Note: the PDK is modified. The flow below ran on IHP SG13G2 with a modified .lib file, in which the cells' delays, pin capacitances and power were randomly rescaled. The results are therefore not those of the original IHP SG13G2. The other PDK files (.lef, .gds, wire RC) are unchanged.

### src/rtl/pipe_stage_skid_pkg.sv
// Shared pipeline-stage types: handshake stage states and the LC-3b NOP encoding.
package pipe_stage_skid_pkg;

   typedef enum logic [1:0] {
      PIPE_EMPTY = 2'd0,
      PIPE_BUSY  = 2'd1,
      PIPE_FULL  = 2'd2
   } lc3b_pipe_state;

   // BR with nzp=000 never branches, so an all-zero word is a harmless bubble.
   localparam logic [15:0] LC3B_NOP = 16'h0000;

endpackage

### src/rtl/pipe_stage_skid_sat_counter.sv
// Saturating up-counter: +1 per cycle with inc high, holds at all-ones, cleared by rst.
// Latency: count reflects inc of the previous cycle; no backpressure.
module sat_counter #(
   parameter int unsigned W = 16
) (
   input  logic         clk,
   input  logic         rst,
   input  logic         inc,
   output logic [W-1:0] count
);

   always_ff @(posedge clk) begin
      if (rst) begin
         count <= '0;
      end else if (inc && (count != {W{1'b1}})) begin
         count <= count + 1'b1;
      end
   end

endmodule

### src/rtl/pipe_stage_skid.sv
// Valid/ready pipeline stage with optional 2-entry skid, flush and stall/bubble counters.
// Latency 1 cycle; SKID=1 gives registered up_ready, SKID=0 passes dn_ready back combinationally.
module pipe_stage_skid
   import pipe_stage_skid_pkg::*;
#(
   parameter int unsigned      WIDTH     = 16,
   parameter int unsigned      SKID      = 1,
   parameter logic [WIDTH-1:0] NOP_VALUE = WIDTH'(LC3B_NOP),
   parameter int unsigned      PERF_W    = 16
) (
   input  logic              clk,
   input  logic              rst,
   input  logic              flush,
   input  logic              up_valid,
   output logic              up_ready,
   input  logic [WIDTH-1:0]  up_data,
   output logic              dn_valid,
   input  logic              dn_ready,
   output logic [WIDTH-1:0]  dn_data,
   output logic [1:0]        occupancy,
   output logic [PERF_W-1:0] stall_cycles,
   output logic [PERF_W-1:0] bubble_cycles
);

   lc3b_pipe_state   state, state_nxt;
   logic [WIDTH-1:0] m_q, m_din;
   logic             m_ld;
   logic             up_xfer, dn_xfer;
   logic             stall_inc, bubble_inc;

   assign up_xfer  = up_valid & up_ready;
   assign dn_xfer  = dn_valid & dn_ready;
   assign dn_valid = (state != PIPE_EMPTY);
   assign dn_data  = dn_valid ? m_q : NOP_VALUE;

   always_ff @(posedge clk) begin
      if (rst) begin
         state <= PIPE_EMPTY;
      end else begin
         state <= state_nxt;
      end
   end

   always_ff @(posedge clk) begin
      if (rst) begin
         m_q <= NOP_VALUE;
      end else if (m_ld) begin
         m_q <= m_din;
      end
   end

   generate
      if (SKID != 0) begin : g_skid
         logic [WIDTH-1:0] s_q;
         logic             s_ld;
         logic             up_ready_q;

         always_comb begin
            state_nxt = state;
            m_ld      = 1'b0;
            m_din     = up_data;
            s_ld      = 1'b0;
            case (state)
               PIPE_EMPTY: begin
                  if (up_xfer) begin
                     state_nxt = PIPE_BUSY;
                     m_ld      = 1'b1;
                  end
               end
               PIPE_BUSY: begin
                  if (up_xfer && dn_xfer) begin
                     m_ld = 1'b1;
                  end else if (up_xfer) begin
                     state_nxt = PIPE_FULL;
                     s_ld      = 1'b1;
                  end else if (dn_xfer) begin
                     state_nxt = PIPE_EMPTY;
                  end
               end
               PIPE_FULL: begin
                  if (dn_xfer) begin
                     state_nxt = PIPE_BUSY;
                     m_ld      = 1'b1;
                     m_din     = s_q;
                  end
               end
               default: state_nxt = PIPE_EMPTY;
            endcase
            // A squash wins over every handshake; held payloads are simply abandoned.
            if (flush) begin
               state_nxt = PIPE_EMPTY;
               m_ld      = 1'b0;
               s_ld      = 1'b0;
            end
         end

         always_ff @(posedge clk) begin
            if (rst) begin
               s_q <= NOP_VALUE;
            end else if (s_ld) begin
               s_q <= up_data;
            end
         end

         always_ff @(posedge clk) begin
            if (rst) begin
               up_ready_q <= 1'b1;
            end else begin
               up_ready_q <= (state_nxt != PIPE_FULL);
            end
         end

         assign up_ready = up_ready_q;
      end else begin : g_noskid
         always_comb begin
            state_nxt = state;
            m_ld      = 1'b0;
            m_din     = up_data;
            case (state)
               PIPE_EMPTY: begin
                  if (up_xfer) begin
                     state_nxt = PIPE_BUSY;
                     m_ld      = 1'b1;
                  end
               end
               PIPE_BUSY: begin
                  if (up_xfer) begin
                     m_ld = 1'b1;
                  end else if (dn_xfer) begin
                     state_nxt = PIPE_EMPTY;
                  end
               end
               default: state_nxt = PIPE_EMPTY;
            endcase
            if (flush) begin
               state_nxt = PIPE_EMPTY;
               m_ld      = 1'b0;
            end
         end

         assign up_ready = dn_ready | ~dn_valid;
      end
   endgenerate

   always_comb begin
      occupancy = 2'd0;
      case (state)
         PIPE_BUSY: occupancy = 2'd1;
         PIPE_FULL: occupancy = 2'd2;
         default:   occupancy = 2'd0;
      endcase
   end

   assign stall_inc  = dn_valid & ~dn_ready;
   assign bubble_inc = ~dn_valid & dn_ready;

   sat_counter #(.W(PERF_W)) u_stall_cnt (
      .clk   (clk),
      .rst   (rst),
      .inc   (stall_inc),
      .count (stall_cycles)
   );

   sat_counter #(.W(PERF_W)) u_bubble_cnt (
      .clk   (clk),
      .rst   (rst),
      .inc   (bubble_inc),
      .count (bubble_cycles)
   );

endmodule

### config.mk
export PLATFORM = ihp-sg13g2
export DESIGN_NAME = pipe_stage_skid
export DESIGN_NICKNAME = d
export VERILOG_FILES = /design/src/rtl/pipe_stage_skid_pkg.sv /design/src/rtl/pipe_stage_skid_sat_counter.sv /design/src/rtl/pipe_stage_skid.sv
export SDC_FILE = /design/constraint.sdc
export NUM_CORES = 1
export LEC_CHECK = 0
export BUFFER_PORTS_ARGS = -buffer_cell sg13g2_buf_2
export CORE_MARGIN = 24
export CORE_UTILIZATION = 46
export DETAILED_ROUTE_END_ITERATION = 8
export GPL_TIMING_DRIVEN = 1
export LIB_FILES = /design/modified/sg13g2_stdcell_typ_1p20V_25C.lib
export PLACE_DENSITY = 0.69
export SLEW_MARGIN = 25
export SYNTH_ARGS = -nofsm -noshare
export SYNTH_HDL_FRONTEND = slang
export SYNTH_HIERARCHICAL = 1
export SYNTH_SLANG_ARGS = --single-unit
### constraint.sdc
create_clock -name clk -period 1.2 [get_ports clk]
set_input_delay 0.06 -clock clk [delete_from_list [all_inputs] [get_ports clk]]
set_output_delay 0.06 -clock clk [all_outputs]
set_load 0.005 [all_outputs]
### ihp-sg13g2_excerpts/config.mk
# From ihp-sg13g2/config.mk (excerpt)
# The design's config.mk overrides what is set with ?=.
export DONT_USE_CELLS += \
sg13g2_lgcp_1 \
sg13g2_sighold \
sg13g2_slgcp_1 \
sg13g2_dfrbp_2
export IO_PLACER_V ?= Metal2
export IO_PLACER_H ?= Metal3
export CORE_MARGIN ?= 17.5
export PLACE_DENSITY ?= 0.65
export MIN_ROUTING_LAYER    ?= Metal2
export MAX_ROUTING_LAYER    ?= Metal5
### ihp-sg13g2_excerpts/tech.lef
# From ihp-sg13g2/lef/sg13g2_tech.lef (excerpt)
LAYER Metal2
  TYPE ROUTING ;
  DIRECTION VERTICAL ;
  PITCH 0.48 ;
  WIDTH 0.20 ;
END Metal2
LAYER Metal3
  TYPE ROUTING ;
  DIRECTION HORIZONTAL ;
  PITCH 0.42 ;
  WIDTH 0.20 ;
END Metal3
LAYER Metal4
  TYPE ROUTING ;
  DIRECTION VERTICAL ;
  PITCH 0.48 ;
  WIDTH 0.20 ;
END Metal4
LAYER Metal5
  TYPE ROUTING ;
  DIRECTION HORIZONTAL ;
  PITCH 0.42 ;
  WIDTH 0.20 ;
END Metal5
# From ihp-sg13g2/lef/sg13g2_stdcell.lef (excerpt)
SITE CoreSite
  CLASS CORE ;
  SIZE 0.48 BY 3.78 ;
END CoreSite
### ihp-sg13g2_excerpts/setRC.tcl
# From ihp-sg13g2/setRC.tcl (excerpt)
# Resistance in kohm and capacitance in pF, per um of wire. Final timing uses extracted values instead.
set_layer_rc -layer Metal2 -resistance 2.53519E-03 -capacitance 1.69121E-04
set_layer_rc -layer Metal3 -resistance 1.54329E-03 -capacitance 1.82832E-04
set_layer_rc -layer Metal4 -resistance 6.31424E-04 -capacitance 1.66454E-04
set_layer_rc -layer Metal5 -resistance 6.84051E-04 -capacitance 8.57431E-05
set_wire_rc -signal -resistance 2.07259E-03 -capacitance 1.73072E-04
set_wire_rc -clock -resistance 2.48603E-03 -capacitance 1.44812E-04
### ihp-sg13g2_excerpts/modified/cells.lib
/* Modified .lib (not the original IHP SG13G2 values) */
/* An excerpt, not the whole library; the values are the modified ones that the flow read. It holds,
   for a selection of cell families, the type with the most instances after synthesis of run 1. It
   also covers part of the worst setup path after synthesis of run 1. Delay tables are given for
   some arcs of that path, cut to the rows and columns near its slews and loads. Where several
   tables fit an arc's edges, the slowest sets its delay; tables that set no delay on this path are
   left out. Further tables are examples, with their first few index points only. Everything else is
   left out. */
/* /design/modified/sg13g2_stdcell_typ_1p20V_25C.lib (modified) */
library (sg13g2_stdcell_typ_1p20V_25C) {
  delay_model : table_lookup;
  capacitive_load_unit (1,pf);
  leakage_power_unit : "1pW";
  time_unit : "1ns";
  voltage_unit : "1V";
  nom_voltage : 1.2;
  power_lut_template (POWER_7x7ds1) {
    variable_1 : input_transition_time;
    variable_2 : total_output_net_capacitance;
  }
  lu_table_template (TIMING_DELAY_7x7ds1) {
    variable_1 : input_net_transition;
    variable_2 : total_output_net_capacitance;
  }
  power_lut_template (passive_POWER_7x1ds1) {
    variable_1 : input_transition_time;
  }
  cell (sg13g2_a21o_1) {
    area : 12.7008;
    pin (X) {
      direction : "output";
      function : "((A1*A2)+B1)";
      timing () {
        related_pin : "A2";
        timing_sense : positive_unate;
        timing_type : combinational;
        when : "!B1";
        cell_fall (TIMING_DELAY_7x7ds1) {
          index_1 ("0.0186, 0.0966, 0.174");
          index_2 ("0.001, 0.0234, 0.039");
          values ( \
            "0.0925088, 0.15183, 0.185116", \
            "0.12126, 0.181187, 0.214415", \
            "0.141269, 0.202462, 0.235963" \
          );
        }
      }
    }
    pin (A1) {
      direction : "input";
      capacitance : 0.0033698;
    }
    pin (A2) {
      direction : "input";
      capacitance : 0.0034811;
    }
    pin (B1) {
      direction : "input";
      capacitance : 0.00326322;
    }
  }
  cell (sg13g2_a21oi_1) {
    area : 9.072;
    cell_leakage_power : 146.531;
    pin (Y) {
      direction : "output";
      function : "!((A1*A2)+B1)";
      internal_power () {
        related_pin : "B1";
        rise_power (POWER_7x7ds1) {
          index_1 ("0.0186, 0.0966, 0.174");
          index_2 ("0.001, 0.0234, 0.039");
          values ( \
            "0.00262369, 0.00314717, 0.00309888", \
            "0.00255414, 0.00285601, 0.0029122", \
            "0.00273431, 0.00276645, 0.00283607" \
          );
        }
      }
    }
    pin (A1) {
      direction : "input";
      capacitance : 0.00373726;
    }
    pin (A2) {
      direction : "input";
      capacitance : 0.00378137;
    }
    pin (B1) {
      direction : "input";
      capacitance : 0.00356908;
    }
  }
  cell (sg13g2_and2_1) {
    area : 9.072;
    cell_leakage_power : 165.132;
    pin (X) {
      direction : "output";
      function : "(A*B)";
    }
    pin (A) {
      direction : "input";
      capacitance : 0.00251713;
    }
    pin (B) {
      direction : "input";
      capacitance : 0.00251076;
    }
  }
  cell (sg13g2_and4_1) {
    area : 14.5152;
    pin (X) {
      direction : "output";
      function : "(A*B*C*D)";
      timing () {
        related_pin : "D";
        timing_sense : positive_unate;
        timing_type : combinational;
        cell_rise (TIMING_DELAY_7x7ds1) {
          index_1 ("0.0966, 0.174, 0.3294");
          index_2 ("0.001, 0.0234");
          values ( \
            "0.0821333, 0.122916", \
            "0.092192, 0.133487", \
            "0.107656, 0.15028" \
          );
        }
      }
    }
    pin (A) {
      direction : "input";
      capacitance : 0.00234607;
    }
    pin (B) {
      direction : "input";
      capacitance : 0.00247083;
    }
    pin (C) {
      direction : "input";
      capacitance : 0.00246628;
    }
    pin (D) {
      direction : "input";
      capacitance : 0.00247416;
    }
  }
  cell (sg13g2_buf_1) {
    area : 7.2576;
    cell_leakage_power : 190.848;
    pin (X) {
      direction : "output";
      function : "A";
      timing () {
        related_pin : "A";
        timing_sense : positive_unate;
        timing_type : combinational;
        cell_fall (TIMING_DELAY_7x7ds1) {
          index_1 ("0.0186, 0.0966, 0.174");
          index_2 ("0.0234, 0.039");
          values ( \
            "0.0787604, 0.104225", \
            "0.103759, 0.129272", \
            "0.119329, 0.144921" \
          );
        }
      }
    }
    pin (A) {
      direction : "input";
      capacitance : 0.00219549;
    }
  }
  cell (sg13g2_dfrbpq_1) {
    area : 48.9888;
    cell_leakage_power : 551.357;
    pin (Q) {
      direction : "output";
      function : "IQ";
      timing () {
        related_pin : "CLK";
        timing_sense : non_unate;
        timing_type : rising_edge;
        cell_rise (TIMING_DELAY_7x7ds1) {
          index_1 ("0.0186, 0.0966");
          index_2 ("0.001, 0.0234");
          values ( \
            "0.0953503, 0.135149", \
            "0.118269, 0.158418" \
          );
        }
      }
    }
    pin (CLK) {
      direction : "input";
      capacitance : 0.00340671;
      internal_power () {
        rise_power (passive_POWER_7x1ds1) {
          index_1 ("0.0186, 0.0966, 0.174");
          values ( \
            "0.00784323, 0.00756895, 0.0075877" \
          );
        }
      }
    }
    pin (D) {
      direction : "input";
      capacitance : 0.00174613;
    }
    pin (RESET_B) {
      direction : "input";
      capacitance : 0.00625659;
    }
    ff (IQ,IQN) {
      clear : "RESET_B'";
      clocked_on : "CLK";
      next_state : "D";
    }
  }
  cell (sg13g2_inv_1) {
    area : 5.4432;
    cell_leakage_power : 128.527;
    pin (Y) {
      direction : "output";
      function : "!(A)";
      timing () {
        related_pin : "A";
        timing_sense : negative_unate;
        timing_type : combinational;
        cell_rise (TIMING_DELAY_7x7ds1) {
          index_1 ("0.0186, 0.0966");
          index_2 ("0.001, 0.0234, 0.039");
          values ( \
            "0.0164518, 0.0679175, 0.10251", \
            "0.0318667, 0.101903, 0.137874" \
          );
        }
      }
    }
    pin (A) {
      direction : "input";
      capacitance : 0.00306817;
    }
  }
  cell (sg13g2_mux2_1) {
    area : 18.144;
    cell_leakage_power : 495.141;
    pin (X) {
      direction : "output";
      function : "(!S*A0)+(S*A1)";
      timing () {
        related_pin : "A0";
        timing_sense : positive_unate;
        timing_type : combinational;
        cell_rise (TIMING_DELAY_7x7ds1) {
          index_1 ("0.0186, 0.0966, 0.174");
          index_2 ("0.001, 0.0234, 0.039");
          values ( \
            "0.0489904, 0.092782, 0.120308", \
            "0.0710123, 0.11501, 0.142596", \
            "0.0859981, 0.13055, 0.158224" \
          );
        }
      }
    }
    pin (A0) {
      direction : "input";
      capacitance : 0.00408741;
    }
    pin (A1) {
      direction : "input";
      capacitance : 0.00424038;
    }
    pin (S) {
      direction : "input";
      capacitance : 0.00742396;
    }
  }
  cell (sg13g2_nand2_1) {
    area : 7.2576;
    cell_leakage_power : 153.554;
    pin (Y) {
      direction : "output";
      function : "!(A*B)";
      internal_power () {
        related_pin : "B";
        rise_power (POWER_7x7ds1) {
          index_1 ("0.0186, 0.0966, 0.174");
          index_2 ("0.001, 0.0234, 0.039");
          values ( \
            "0.00136189, 0.00146489, 0.00144766", \
            "0.00125538, 0.00136985, 0.00137348", \
            "0.0013366, 0.0013268, 0.00135271" \
          );
        }
      }
    }
    pin (A) {
      direction : "input";
      capacitance : 0.00395372;
    }
    pin (B) {
      direction : "input";
      capacitance : 0.00408002;
    }
  }
  cell (sg13g2_nand4_1) {
    area : 10.8864;
    pin (Y) {
      direction : "output";
      function : "!(A*B*C*D)";
      timing () {
        related_pin : "D";
        timing_sense : negative_unate;
        timing_type : combinational;
        cell_fall (TIMING_DELAY_7x7ds1) {
          index_1 ("0.0186, 0.0966, 0.174");
          index_2 ("0.001, 0.0234, 0.039");
          values ( \
            "0.0489442, 0.153925, 0.226229", \
            "0.0641885, 0.171091, 0.243608", \
            "0.074635, 0.184927, 0.257762" \
          );
        }
      }
    }
    pin (A) {
      direction : "input";
      capacitance : 0.00393331;
    }
    pin (B) {
      direction : "input";
      capacitance : 0.00412417;
    }
    pin (C) {
      direction : "input";
      capacitance : 0.00414983;
    }
    pin (D) {
      direction : "input";
      capacitance : 0.0041091;
    }
  }
  cell (sg13g2_nor2_1) {
    area : 7.2576;
    cell_leakage_power : 98.679;
    pin (Y) {
      direction : "output";
      function : "!(A+B)";
      timing () {
        related_pin : "B";
        timing_sense : negative_unate;
        timing_type : combinational;
        cell_rise (TIMING_DELAY_7x7ds1) {
          index_1 ("0.0186, 0.0966");
          index_2 ("0.001, 0.0234");
          values ( \
            "0.0233928, 0.110803", \
            "0.0384901, 0.134104" \
          );
        }
      }
    }
    pin (A) {
      direction : "input";
      capacitance : 0.00383126;
    }
    pin (B) {
      direction : "input";
      capacitance : 0.00367802;
    }
  }
  cell (sg13g2_o21ai_1) {
    area : 9.072;
    cell_leakage_power : 203.89;
    pin (Y) {
      direction : "output";
      function : "!((A1+A2)*B1)";
      timing () {
        related_pin : "A1";
        timing_sense : negative_unate;
        timing_type : combinational;
        cell_rise (TIMING_DELAY_7x7ds1) {
          index_1 ("0.0186, 0.0966");
          index_2 ("0.001, 0.0234, 0.039");
          values ( \
            "0.051468, 0.172193, 0.254858", \
            "0.0734182, 0.197145, 0.280027" \
          );
        }
      }
    }
    pin (A1) {
      direction : "input";
      capacitance : 0.0034727;
    }
    pin (A2) {
      direction : "input";
      capacitance : 0.00344082;
    }
    pin (B1) {
      direction : "input";
      capacitance : 0.00330592;
    }
  }
  cell (sg13g2_or3_2) {
    area : 14.5152;
    cell_leakage_power : 216.389;
    pin (X) {
      direction : "output";
      function : "(A+B+C)";
      timing () {
        related_pin : "A";
        timing_sense : positive_unate;
        timing_type : combinational;
        cell_rise (TIMING_DELAY_7x7ds1) {
          index_1 ("0.0186, 0.0966");
          index_2 ("0.001, 0.0468, 0.078");
          values ( \
            "0.0431918, 0.0859131, 0.111391", \
            "0.0685821, 0.111713, 0.137117" \
          );
        }
      }
    }
    pin (A) {
      direction : "input";
      capacitance : 0.00364582;
    }
    pin (B) {
      direction : "input";
      capacitance : 0.00355537;
    }
    pin (C) {
      direction : "input";
      capacitance : 0.00337936;
    }
  }
  cell (sg13g2_tiehi) {
    area : 7.2576;
    cell_leakage_power : 65.6147;
    pin (L_HI) {
      direction : "output";
      function : "1";
    }
  }
}
The following results are with the modified .lib, not the original.
### Use of the excerpt's cells after synthesis of run 1

Instances and area:

| cell type | number | area of all instances (µm²) |
|---|---|---|
| dfrbpq_1 | 67 | 3282.2 |
| nand2_1 | 45 | 326.6 |
| a21oi_1 | 40 | 362.9 |
| nor2_1 | 32 | 232.2 |
| inv_1 | 30 | 163.3 |
| and2_1 | 27 | 244.9 |
| o21ai_1 | 21 | 190.5 |
| buf_1 | 15 | 108.9 |
| nand4_1 | 10 | 108.9 |
| mux2_1 | 7 | 127.0 |
| and4_1 | 6 | 87.1 |
| a21o_1 | 4 | 50.8 |
| tiehi | 3 | 21.8 |
| or3_2 | 2 | 29.0 |
| types not in the excerpt (16) | 94 | 1163.0 |
| all cells | 403 | 6499.1 |

### Worst setup path after synthesis of run 1, arc by arc

OpenSTA, ideal clock, no wires.

| start of the path | value |
|---|---|
| kind | register -> register |
| launch clock arrival | 0.0000 ns |

Arc by arc:

| cell type | arc | edges | input transition (ns) | output load (pF) | cell delay (ns) | arrival at the output (ns) |
|---|---|---|---|---|---|---|
| dfrbpq_1 | CLK->Q | rise->rise | 0.0000 | 0.0226 | 0.1282 | 0.1282 |
| nor2_1 | A->Y | rise->fall | 0.0611 | 0.0061 | 0.0354 | 0.1636 |
| buf_1 | A->X | fall->fall | 0.0248 | 0.0333 | 0.0969 | 0.2606 |
| buf_1 | A->X | fall->fall | 0.0798 | 0.0353 | 0.1178 | 0.3784 |
| nor2_1 | B->Y | fall->rise | 0.0843 | 0.0172 | 0.1045 | 0.4829 |
| and4_1 | D->X | rise->rise | 0.1076 | 0.0022 | 0.0858 | 0.5687 |
| buf_1 | A->X | rise->rise | 0.0178 | 0.0184 | 0.0733 | 0.6419 |
| nand4_1 | D->Y | rise->fall | 0.0612 | 0.0069 | 0.0851 | 0.7270 |
| a21o_1 | A2->X | fall->fall | 0.0697 | 0.0035 | 0.1180 | 0.8450 |
| a21oi_1 | B1->Y | fall->rise | 0.0270 | 0.0017 | 0.0475 | 0.8924 |

| end of the path | value |
|---|---|
| data arrival time | 0.8924 ns |
| required time | 1.1256 ns |
| path slack | 0.2331 ns |

The following results are with the modified .lib, not the original.
==> results of run 1 <==
-- report_power, final --
group / internal, mW / total [mW] / switching (mW)
Combinational: 0.119 / 0.293 / 0.174
Clock: 1.58 / 2.29 / 0.711
Sequential: 2.20 / 2.21 / 0.0177
-- per-layer routing --
metal	up-vias	global-route usage (%)	wire, um
Metal3	41	9.41	5520
Metal2	1459	17.2	7600
Metal5	-	0	6
Metal1	1768	-	-
Metal4	2	0	88
-- area by class of cell --
type / count / area (um^2)
Tie cell: 67 / 486
Inverter: 30 / 163
Fill cell: 714 / 5020
Clock buffer: 30 / 581
Multi-Input combinational cell: 278 / 2790
Timing Repair Buffer: 116 / 1120
Sequential cell: 67 / 3280
-- per-stage QoR --
| step | instance area, um^2 | hold slack, ps |
|---|---|---|
| 2_1_floorplan | 6960 | 137 |
| 3_3_place_gp | 7580 | 186 |
| 3_5_place_dp | 7580 | 191 |
| 4_1_cts | 8420 | 1.12 |
| 5_1_grt | 8420 | 2.75 |
| 6_report | 8420 | 8.18 |
-- path summary, 6_finish.rpt --
kind                                from                                   to  slack (ps)  depth (start not counted)
max                  state[1]$_SDFF_PP0_                 m_q[12]$_SDFFE_PP0P_         250                          5
max reg2reg          state[1]$_SDFF_PP0_                 m_q[12]$_SDFFE_PP0P_         250                          5
min                                  rst  u_bubble_cnt/count[11]$_SDFFE_PP0P_           8                          3
min reg2reg  g_skid.s_q[10]$_SDFFE_PP0P_          g_skid.s_q[10]$_SDFFE_PP0P_         190                          2
-- worst max-delay path: stages, from the launching register on --
cell      delay (ps)
dfrbpq_1         140
nor2b_2          150
a22oi_1          140
a21o_1           150
buf_1            120
a221oi_1         160
-- what timing repair did --
action / in CTS / in global routing
endpoints found under the hold margin: 16 / 0
setup endpoints to repair: 0 / 0
setup buffers: 0 / 0
hold buffers: 16 / 0
-- synth_stat cells (all sizes together) --
library cell  count
o21ai            21
a21o              4
and2             27
nand3            15
nand2b            3
dfrbpq           67
nor2b            11
tiehi             3
nand2            46
or3               2
nor3              8
buf              25
inv              30
mux2              7
nor2             32
and4              6
a221oi           32
nand4            10
a21oi            40
nand3b            2
a22oi             1
nor4              6
and3              5
-- cells by family (layout without fill, tap and decap cells) --
logic type	after synthesis	count (layout)
buffers and inverters	55	176
AO/OA/AOI/OAI	98	98
AND/OR/NAND/NOR	173	173
multiplexers	7	7
flip-flops	67	67
other	3	67
-- sequential cells by signal (all words and copies together), names as in the netlist --
name	flops
g_skid.s_q	16
m_q	16
state	2
u_bubble_cnt/count	16
u_stall_cnt/count	16
up_ready	1
==> flow_metrics.py, run 1 <==
metrics = {
    "power_and_ir_drop": {
        "p_leak_nw": 437,
        "peakVddDrop_v": 0.00656,
        "power_density_nw_per_um2": 570,
        "power.total_mw": 4.80,
    },
    "run_status": {
        "outcome": "complete, but fails checks",
        "failed_checks": "max-fanout violations",
    },
    "layout": {
        "layout-drive-gt1-share_pct": 19.0,
        "syn_to_final_growth_pct": 29.6,
        "nets": 598,
        "antenna_cells": 0,
        "stdcell_count": 588,
        "post-route-util_pct": 62.6,
        "final_common_cell": "buf_2",
        "layout_common_cells": "buf_2 (72), dfrbpq_1 (67), tiehi (67), nand2_1 (45), a21oi_1 (40)",
    },
    "synth": {
        "ys_seq_area_share_pct": 50.5,
        "synth_seq_cells": 67,
        "syn_area_um2": 6500,
        "yosysUniqueCellTypes": 30,
        "synth_comb_area_leader": "simple AND/OR/NAND/NOR gates",
        "syn_avg_cell_area_um2": 16.1,
        "yosys.area_share.simple_pct": 24.4,
        "synth_top_area_share_pct": 50.5,
        "muxShareOfSynthArea_pct": 1.95,
        "synth_area_leader_cell": "dfrbpq_1",
        "synth_area_leaders": "dfrbpq_1 (51%), a221oi_1 (7.1%), a21oi_1 (5.6%)",
        "synth-xor-area-share_pct": 0,
        "yosysWarnings": 5,
        "synthCells": 403,
        "synth-compound-area-share_pct": 16.6,
    },
    "clocking": {
        "cts_resized": 0,
        "root_buffer": "buf_4",
        "cts_buffer_depth": 2,
        "numCtsBuffers": 17,
        "cts.sinks": 67,
        "clk_pin_slew_ps": 20,
        "clock_latency_ps": 230,
        "cts_tree": "done",
        "htreeDepth": 4,
    },
    "timing": {
        "maxSlewViolCount": 0,
        "rsz0062_at_grt": "false",
        "setup-tns-final_ps": 0,
        "fin_crit_sh_pct": 79.4,
        "setup_viol": 0,
        "worst_clock_skew_ps": 2.54,
        "setup_ws_ps": 248,
        "finalCriticalPeriod_ps": 952,
        "tightest_slew_ps": 207,
        "clock.fmax_ghz": 1.05,
        "hold_violations": 0,
        "max-slew-margin-rel_pct": 91.7,
        "fanout_violations": 1,
    },
    "drt": {
        "drtPass1Iterations": 4,
        "drt_wl_total_um": 13200,
        "routedWlPerCell_um": 22.5,
        "drc_errors": 0,
        "drtIter0Drc": 195,
        "viasPerCell": 5.56,
        "vias": 3270,
        "ant_nets": 0,
    },
    "global_routing": {
        "antenna_found_initial": 0,
        "grt_max_degree": 17,
        "overflow": 0,
        "grt_pass1_vias": 3314,
        "grt_pass1_wl_um": 20900,
        "track_usage_pct": 6.44,
    },
    "min_path": {
        "min_path_type": "in2reg",
    },
    "place": {
        "gp_congestion": 0.515,
        "dpl.cell_count": 542,
        "hpwl_um": 10100,
        "dp_slack_ps": 274,
        "portBuffers": 72,
    },
    "worst_setup_path": {
        "cp.arrival_ps": 1090,
        "critPathMaxFanout": 8,
        "worst_setup_path_end_kind": "flop",
        "critPathRequiredTime_ps": 1340,
        "worstSetupStartpointType": "flop",
        "path_class": "reg2reg",
    },
    "floorplanning": {
        "die_w_um": 167,
        "die_h_um": 167,
        "die-area_um2": 27800,
        "core_area_um2": 13400,
        "rows": 30,
        "top_level_ports": 73,
        "start_util_pct": 48.3,
        "nWellTaps": 0,
    },
    "flow_run": {
        "drv_cap": 0,
    },
}
No activity file was read; power rests on OpenSTA's default activity.
==> inputs of run 2 (changes only) <==
--- a/config.mk
+++ b/config.mk
@@ -11,7 +11,7 @@
 export DETAILED_ROUTE_END_ITERATION = 8
 export GPL_TIMING_DRIVEN = 1
 export LIB_FILES = /design/modified/sg13g2_stdcell_typ_1p20V_25C.lib
-export PLACE_DENSITY = 0.69
+export PLACE_DENSITY = 0.72
 export SLEW_MARGIN = 25
 export SYNTH_ARGS = -nofsm -noshare
 export SYNTH_HDL_FRONTEND = slang
==> constraint.sdc (replaced) <==
create_clock -name clk -period 0.8 [get_ports clk]
set_input_delay 0.04 -clock clk [delete_from_list [all_inputs] [get_ports clk]]
set_output_delay 0.04 -clock clk [all_outputs]
set_load 0.005 [all_outputs]
The following results are with the modified .lib, not the original.
==> run 2 against run 1 <==
  * The run still ends with max-fanout violations unresolved
  * Non-clock buffer count up 38
  * Clock power up 53%
  * Sequential power up 50%
  * Global-route usage up 0.31 points
  * Clock skew up 2.9 ps
  * Design area up 5.9%
  * Sequential share of layout area down 2.1 points
  * Clock-buffer cell count up 2
  * Sequential cell count unchanged
  * Final cell count up 6.8%
  * Combinational power up 72%
  * Critical path type unchanged
==> flow_metrics.py, run 2 (synthesized netlist as in run 1, its figures left out) <==
metrics = {
    "floorplanning": {
        "top_level_ports": 73,
        "die_w_um": 167,
        "nWellTaps": 0,
        "core_area_um2": 13400,
        "start_util_pct": 48.3,
        "die-area_um2": 27800,
        "die_h_um": 167,
        "rows": 30,
    },
    "layout": {
        "fillers": 662,
        "layout-drive-gt1-share_pct": 23.6,
        "multi_input_area_um2": 2840,
        "final_common_cell": "buf_2",
        "antenna_cells": 0,
        "syn_to_final_growth_pct": 37.2,
        "register_area_um2": 3290,
        "layout_common_cells": "buf_2 (84), tiehi (67), dfrbpq_1 (65), buf_1 (43), nand2_1 (41)",
        "nets": 636,
    },
    "timing": {
        "clock.fmax_ghz": 1.30,
        "tightest_slew_ps": 171,
        "maxSlewViolCount": 0,
        "setup_ws_ps": 30.6,
        "fanout_violations": 1,
        "finalCriticalPeriod_ps": 769,
        "worst_clock_skew_ps": 5.40,
        "hold_violations": 0,
        "setup_viol": 0,
        "max-slew-margin-rel_pct": 93.2,
        "fin_crit_sh_pct": 96.2,
    },
    "worst_setup_path": {
        "r2r_slack_ps": 30,
        "path_class": "reg2reg",
        "worst_setup_path_end_kind": "flop",
        "r2r-end": "u_bubble_cnt/count[14]$_SDFFE_PP0P_",
        "worstSetupStartpointType": "flop",
        "critPathMaxFanout": 5,
        "crit_start": "state[0]$_SDFF_PP0_",
        "critPathRequiredTime_ps": 960,
        "rr_worst_depth": 7,
        "rr_startpoint": "state[0]$_SDFF_PP0_",
        "cp.arrival_ps": 930,
    },
    "clocking": {
        "cts_tree": "done",
        "root_buffer": "buf_4",
        "cts_buffer_depth": 2,
        "numCtsBuffers": 17,
        "clock_latency_ps": 230,
        "cts.sinks": 67,
        "htreeDepth": 4,
        "clk_pin_slew_ps": 20,
    },
    "drt": {
        "drt_wl_total_um": 13800,
        "drtPass1Iterations": 4,
        "routedWlPerCell_um": 22.0,
        "vias": 3440,
        "ant_nets": 0,
        "viasPerCell": 5.48,
        "drc_errors": 0,
        "drtIter0Drc": 227,
    },
    "global_routing": {
        "antenna_found_initial": 0,
        "overflow": 0,
        "grt_max_degree": 17,
        "grt_pass1_wl_um": 22000,
        "track_usage_pct": 6.75,
        "grt_pass1_vias": 3341,
    },
    "flow_run": {
        "drv_cap": 0,
    },
    "place": {
        "gp_congestion": 0.514,
        "portBuffers": 72,
        "hpwl_um": 10500,
        "dp_slack_ps": -10.9,
    },
    "run_status": {
        "failed_checks": "max-fanout violations",
        "outcome": "complete, but fails checks",
    },
    "min_path": {
        "min_path_type": "in2reg",
        "hold_path_depth": 4,
        "holdCritStartpoint": "dn_ready",
        "min_to": "u_bubble_cnt/count[0]$_SDFFE_PP0P_",
    },
    "power_and_ir_drop": {
        "peakVddDrop_v": 0.0187,
        "p_leak_nw": 423,
        "power.total_mw": 7.32,
        "power_density_nw_per_um2": 821,
    },
}
## run 2: changes by cell type in the layout (fill, tap and decap cells not counted), moves of 4 or more
| cell | delta |
|---|---|
| buf_4 | +7 |
| buf_2 | +12 |
| nand2_1 | -4 |
| buf_1 | +15 |
| nand2_2 | +4 |
| buf_8 | +4 |
## run 2: routing by layer
layer | GRT usage (%) | routed length (um)
Metal2 | 18.1 | 7900
Metal3 | 9.82 | 5640
Metal4 | 0 | 265
Metal5 | 0 | 13
## run 2: power breakdown
part	internal, mW	switching [mW]	total [mW]
clock	2.40	1.09	3.50
combinational	0.228	0.275	0.503
sequential	3.29	0.0286	3.32
total	5.92	1.40	7.32
## run 2: final cells by class
type | count | share of cell area [%]
multi-input cells | 278 | 31.8
tie cells | 67 | 5.45
flip-flops and latches | 67 | 36.8
repair buffers | 154 | 17.4
clock buffers | 32 | 6.67
inverters | 30 | 1.83
## run 2: worst max-delay path by stage
stage	to	cells past startpoint	slack (ps)
final	u_bubble_cnt/count[14]$_SDFFE_PP0P_	7	30
after global routing	u_bubble_cnt/count[14]$_SDFFE_PP0P_	7	-10
after CTS	m_q[10]$_SDFFE_PP0P_	6	5
after detailed placement	m_q[12]$_SDFFE_PP0P_	5	-10
after global placement	m_q[5]$_SDFFE_PP0P_	5	50
after floorplan	u_bubble_cnt/count[6]$_SDFFE_PP0P_	8	7
## run 2: critical path: stages (launching register included)
cell and delay, ps:
dfrbpq_2 130, nor2_2 70, buf_2 70, and2_2 70
nand4_1 90, nor4_2 140, nand2_1 60, mux2_1 80
## run 2: stage by stage
step | setup TNS [ps] | utilization [%] | std cells | cell area [um^2] | hold WS [ps]
global route | -65.8 | 66.3 | 628 | 8920 | 63.3
finish | 0 | 66.3 | 628 | 8920 | 64.7
CTS | 0 | 65.0 | 615 | 8730 | 53.7
floorplan | 0 | - | 467 | 6990 | 117
detailed placement | -10.9 | 58.0 | 562 | 7800 | 169
global placement | 0 | 58.0 | 562 | 7800 | 169
## run 2: timing repair
action / CTS / global route
endpoints found under the hold margin: 19 / 0
hold buffers: 18 / 0
gates resized for setup: 8 / 20
pin swaps: 4 / 15
setup buffers: 3 / 13
endpoints found under the setup margin: 13 / 47
